File: src/rtl/debounce_scheduler.sv
// Shared-timer debounce scheduler: synchronizes raw buttons, queues rising edges and grants them round-robin.
// Optional macro DEBOUNCE_SCHEDULER_RELEASE_WAIT_EN holds the blanking state until the granted button is released.
module debounce_scheduler #(
    parameter int unsigned        NUM_BUTTONS     = 4,
    parameter int unsigned        CNT_W           = 22,
    parameter logic [CNT_W-1:0]   DEBOUNCE_LENGTH = 22'd2500000
) (
    input  logic                           CLK,
    input  logic                           Reset,
    input  logic [NUM_BUTTONS-1:0]         Button_In,
    output logic [NUM_BUTTONS-1:0]         Button_Pulse,
    output logic [$clog2(NUM_BUTTONS)-1:0] Grant_Index,
    output logic                           Busy,
    output logic [NUM_BUTTONS-1:0]         Pending
);

    localparam int unsigned            IDX_W    = $clog2(NUM_BUTTONS);
    localparam logic [IDX_W-1:0]       LAST_IDX = IDX_W'(NUM_BUTTONS - 1);
    localparam logic [NUM_BUTTONS-1:0] ONE_HOT0 = {{(NUM_BUTTONS-1){1'b0}}, 1'b1};
    localparam logic [NUM_BUTTONS-1:0] ZERO_VEC = {NUM_BUTTONS{1'b0}};

    typedef enum logic [1:0] {
        ST_IDLE  = 2'd0,
        ST_GRANT = 2'd1,
        ST_BLANK = 2'd2
    } state_t;

    state_t                   r_state;
    logic [NUM_BUTTONS-1:0]   r_s1;
    logic [NUM_BUTTONS-1:0]   r_s2;
    logic [NUM_BUTTONS-1:0]   r_s3;
    logic [NUM_BUTTONS-1:0]   r_pending;
    logic [NUM_BUTTONS-1:0]   r_pulse;
    logic [IDX_W-1:0]         r_grant_idx;
    logic [IDX_W-1:0]         r_last_grant;
    logic                     r_busy;
    logic [CNT_W-1:0]         r_cnt;

    logic [NUM_BUTTONS-1:0]   w_edge;
    logic [NUM_BUTTONS-1:0]   w_lock;
    logic [NUM_BUTTONS-1:0]   w_grant_mask;
    logic [IDX_W-1:0]         w_sel_idx;
    logic [IDX_W-1:0]         w_cand;
    logic                     w_sel_found;
    logic                     w_hit;
    logic                     w_release_ok;

    // Two-flop synchronizer plus one history flop for rising-edge detection.
    always_ff @(posedge CLK) begin
        if (Reset) begin
            r_s1 <= ZERO_VEC;
            r_s2 <= ZERO_VEC;
            r_s3 <= ZERO_VEC;
        end else begin
            r_s1 <= Button_In;
            r_s2 <= r_s1;
            r_s3 <= r_s2;
        end
    end

    assign w_edge = r_s2 & ~r_s3;

`ifdef DEBOUNCE_SCHEDULER_RELEASE_WAIT_EN
    assign w_release_ok = ~r_s2[r_grant_idx];
`else
    assign w_release_ok = 1'b1;
`endif

    // The channel being serviced ignores its own edges as bounce.
    always_comb begin
        w_lock = ZERO_VEC;
        if (r_state != ST_IDLE) begin
            w_lock = ONE_HOT0 << r_grant_idx;
        end else begin
            w_lock = ZERO_VEC;
        end
    end

    // Round-robin pick: first pending bit at or after Last_Grant+1, wrapping.
    always_comb begin
        w_sel_found = 1'b0;
        w_sel_idx   = {IDX_W{1'b0}};
        w_cand      = {IDX_W{1'b0}};
        w_hit       = 1'b0;
        for (int off = 1; off <= int'(NUM_BUTTONS); off++) begin
            w_cand      = IDX_W'((int'(r_last_grant) + off) % int'(NUM_BUTTONS));
            w_hit       = ~w_sel_found & r_pending[w_cand];
            w_sel_idx   = w_hit ? w_cand : w_sel_idx;
            w_sel_found = w_sel_found | w_hit;
        end
    end

    // Clear mask for the channel granted this cycle; it overrides a same-cycle set.
    always_comb begin
        w_grant_mask = ZERO_VEC;
        if ((r_state == ST_IDLE) && w_sel_found) begin
            w_grant_mask = ONE_HOT0 << w_sel_idx;
        end else begin
            w_grant_mask = ZERO_VEC;
        end
    end

    // Pending request queue.
    always_ff @(posedge CLK) begin
        if (Reset) begin
            r_pending <= ZERO_VEC;
        end else begin
            r_pending <= (r_pending | (w_edge & ~w_lock)) & ~w_grant_mask;
        end
    end

    // Scheduler FSM: arbitrate, emit one pulse, then blank on the shared counter.
    always_ff @(posedge CLK) begin
        if (Reset) begin
            r_state      <= ST_IDLE;
            r_pulse      <= ZERO_VEC;
            r_grant_idx  <= {IDX_W{1'b0}};
            r_last_grant <= LAST_IDX;
            r_busy       <= 1'b0;
            r_cnt        <= {CNT_W{1'b0}};
        end else begin
            case (r_state)
                ST_IDLE: begin
                    if (w_sel_found) begin
                        r_grant_idx  <= w_sel_idx;
                        r_last_grant <= w_sel_idx;
                        r_cnt        <= DEBOUNCE_LENGTH;
                        r_pulse      <= ONE_HOT0 << w_sel_idx;
                        r_busy       <= 1'b1;
                        r_state      <= ST_GRANT;
                    end else begin
                        r_pulse      <= ZERO_VEC;
                        r_busy       <= 1'b0;
                        r_state      <= ST_IDLE;
                    end
                end
                ST_GRANT: begin
                    r_pulse <= ZERO_VEC;
                    r_busy  <= 1'b1;
                    r_state <= ST_BLANK;
                end
                ST_BLANK: begin
                    r_pulse <= ZERO_VEC;
                    if (r_cnt == {CNT_W{1'b0}}) begin
                        if (w_release_ok) begin
                            r_busy  <= 1'b0;
                            r_state <= ST_IDLE;
                        end else begin
                            r_busy  <= 1'b1;
                            r_state <= ST_BLANK;
                        end
                    end else begin
                        r_cnt   <= r_cnt - CNT_W'(1);
                        r_busy  <= 1'b1;
                        r_state <= ST_BLANK;
                    end
                end
                default: begin
                    r_pulse <= ZERO_VEC;
                    r_busy  <= 1'b0;
                    r_state <= ST_IDLE;
                end
            endcase
        end
    end

    assign Button_Pulse = r_pulse;
    assign Grant_Index  = r_grant_idx;
    assign Busy         = r_busy;
    assign Pending      = r_pending;

endmodule

File: config.mk
export PLATFORM = asap7
export DESIGN_NAME = debounce_scheduler
export DESIGN_NICKNAME = d
export VERILOG_FILES = /design/src/rtl/debounce_scheduler.sv
export SDC_FILE = /design/constraint.sdc
export NUM_CORES = 1
export LEC_CHECK = 0
export BUFFER_PORTS_ARGS = -buffer_cell BUFx3_ASAP7_75t_R
export CORE_MARGIN = 1.2
export CORE_UTILIZATION = 50
export CORNER = TC
export DETAILED_ROUTE_END_ITERATION = 10
export PLACE_DENSITY = 0.71
export SLEW_MARGIN = 20
export SYNTH_ARGS = -nofsm -noshare
export SYNTH_HDL_FRONTEND = slang
export SYNTH_SLANG_ARGS = --single-unit
File: constraint.sdc
# times in ps, capacitances in fF
create_clock -name CLK -period 325 [get_ports CLK]
set_input_delay 16.25 -clock CLK [delete_from_list [all_inputs] [get_ports CLK]]
set_output_delay 16.25 -clock CLK [all_outputs]
set_load 5 [all_outputs]
==> metrics.txt <==
CTS max path bufs=2; required time worst endpoint=369 ps; vias in the first global route=2144; Synth Area per Inst=0.132 um^2; Simple-Gate Fraction of Synth Area=26.6%; Setup violations, final=0; chip height=10.6 um; Tot Pwr=0.524 mW; status=finished clean; Via-to-Cell Ratio=6.79; CTS Sinks=a little under 50; routed wire length per instance=1.64 um; FP Rows=29; M3 wire length=between 200 and 300 um; Synthesized Nets=263; CTS clk-pin slew, worst paths=between 50 and 60 ps; DRC=0; Max FO, Critical Path=19; type of the worst setup path=reg -> reg; RSZ-0062 raised after global routing=no; Worst setup EP type=flip-flop; Setup Skew=6.49 ps; max-cap viol count=0; H-tree depth=2; vias=2376; Hold Crit Class=in -> reg; count of unique library cells instantiated by Yosys=31; CTS tree=built; first-pass GRT wire length=953 um; post-synthesis adder-cell area fraction=0%; GR Overflow Total=0; max-slew violation count=0; Post-Syn Area=33.9 um^2; CP Launch Type=flip-flop; Clock Latency Late Sink=~60 ps; top-area cell type share of the netlist area=between 40% and 50%; Seq/Total Area, Yosys=42.2%; ratio of cells with drive above 1 in the final layout=approximately 29%; largest net degree at the start of global routing=25; RR Endpoint=r_cnt[15]$_SDFFE_PP0P_; hpwl dp=386 um; drt pass-1 iters=4; post-route ant nets=0; Worst R2R Path Depth=5; 1st-iter DRT viols=56; number of setup buffers added after CTS=0; Power Density=approximately 14000 nW/um^2; Die Area=113 um^2; Initial Utilization=53.0%; boundary pin count=17; Worst slew margin=around 52%; largest family of logic cells by synthesized area=simple AND/OR/NAND/NOR gates; Period Utilization, post-route=95.5%; setup TNS=0 ps; r2r startpoint=r_cnt[2]$_SDFFE_PP0P_; min cycle time layout=311 ps; fmax=3220 MHz; M2 WL=249 um; gpl congestion=about 0.56; final core utilization=about three fifths; routed wire length=575 um; P_leak=32.4 nW; Hold Path Origin=Reset; worst slew pin tran=153 ps; Final Hold Fails=0; Core ar.=63.8 um^2; nets@finish=297; area delta synth->final=14.0%; n_diodes=0; area leader, netlist=DFFHQNx1; cells after synthesis=257; XOR/XNOR share of the synthesized area=0.474%; CTS Root Buffer Type=BUFx2; hold depth=5; most frequent cells in the layout=DFFHQNx1, INVx1, BUFx3, NAND2x1, BUFx2; Compound-Gate Fraction of Synth Area=23.6%; top post-synthesis cells by area=DFFHQNx1, NAND2x1, AND3x1; synthesis-stage register bit count=49; most common cell after layout, fill and taps aside=DFFHQNx1; CTS buffer count=5; Buffers on Ports=16; Yosys Warn Count=1; hold endpoint=r_last_grant[0]$_SDFFE_PP1P_; WP data arrival=354 ps; die width=10.6 um; slack of the worst reg-to-reg path=approximately 14 ps; Total Routing Usage GR=6.41%; VDD IR max=0.00350 V; WL M4=42 um
Yosys cell counts (all sizes together):
cell type  count
AOI221         2
OR2            6
NOR3           1
INV           33
AO221          2
AND2          13
OR3           10
OA211          8
AOI21          9
OAI21          6
AOI211         5
AND4          11
DFFHQN        49
OAI22          4
BUF           11
AND5           4
AO32          10
OA22           2
NAND2         20
AND3          17
NOR2          15
OA21           4
AOI22          2
XNOR2          1
AO21          11
OR4            1
through the flow:
step	area (um^2)	instances	hold WS [ps]	worst slack [ps]
floorplan	33.9	257	22.3	36.3
global placement	36.8	329	37.6	27.9
detailed placement	36.8	329	37.8	22.9
CTS	38.6	350	13.9	17.9
global route	38.6	350	13.0	8.10
finish	38.6	350	13.6	14.5
logic make-up after synthesis:
kind of cell / count (synthesis)
AO/OA/AOI/OAI: 65
flip-flops: 49
AND/OR/NAND/NOR: 98
XOR/XNOR: 1
buffers and inverters: 44
layout make-up:
type	instances	area, um^2
Clock buffer	5	0.365
Fill cell	356	25.2
Multi-Input combinational cell	164	17.2
Sequential cell	49	14.3
Tap cell	58	1.69
Timing Repair Buffer	38	3.13
Inverter	33	1.44
Clock inverter	3	0.525
how the worst max path moves through the flow:
stage / end / slack (ps) / depth (start not counted) / startpoint
final: r_cnt[15]$_SDFFE_PP0P_ / 14 / 5 / r_cnt[2]$_SDFFE_PP0P_
after global routing: r_cnt[15]$_SDFFE_PP0P_ / 8 / 5 / r_cnt[2]$_SDFFE_PP0P_
after detailed placement: r_cnt[12]$_SDFFE_PP0P_ / 23 / 5 / r_cnt[2]$_SDFFE_PP0P_
after global placement: r_cnt[12]$_SDFFE_PP0P_ / 28 / 5 / r_cnt[2]$_SDFFE_PP0P_
after floorplan: r_cnt[0]$_SDFFE_PP0P_ / 36 / 6 / r_cnt[0]$_SDFFE_PP0P_
after CTS: r_cnt[15]$_SDFFE_PP0P_ / 18 / 5 / r_cnt[2]$_SDFFE_PP0P_
repair_timing:
item	CTS	global route
hold endpoints to repair	5	0
gates resized for setup	0	0
hold buffers	13	0
state kept, by name (all words and copies together) (netlist names):
| register | cells |
|---|---|
| Busy | 1 |
| Pending | 4 |
| r_s1 | 4 |
| r_last_grant | 2 |
| r_cnt | 22 |
| r_s3 | 4 |
| r_s2 | 4 |
| r_state | 2 |
| Button_Pulse | 4 |
| Grant_Index | 2 |
critical path: stages (launching register included):
cell	delay, ps
DFFHQNx1	68
AND4x2	51
AND4x2	50
AOI21x1	59
OA22x2	48
OAI22x1	14
where the power goes:
part | internal (mW) | leakage, nW | switching (mW)
sequential | 0.209 | 10.9 | 0.0198
clock | 0.0224 | 0.722 | 0.0650
combinational | 0.0908 | 20.7 | 0.117
total | 0.322 | 32.4 | 0.202
per-layer routing:
| metal | vias up | global-route usage, % | share of wire [%] |
|---|---|---|---|
| M7 | - | 0 | 0 |
| M6 | 0 | 0 | 0 |
| M5 | 0 | 1.83 | 2.6 |
| M4 | 22 | 1.95 | 7.3 |
| M3 | 101 | 12.1 | 47 |
| M2 | 1281 | 15.3 | 43 |
| M1 | 972 | - | - |
Note: power is estimated with default switching activity, not from simulation.
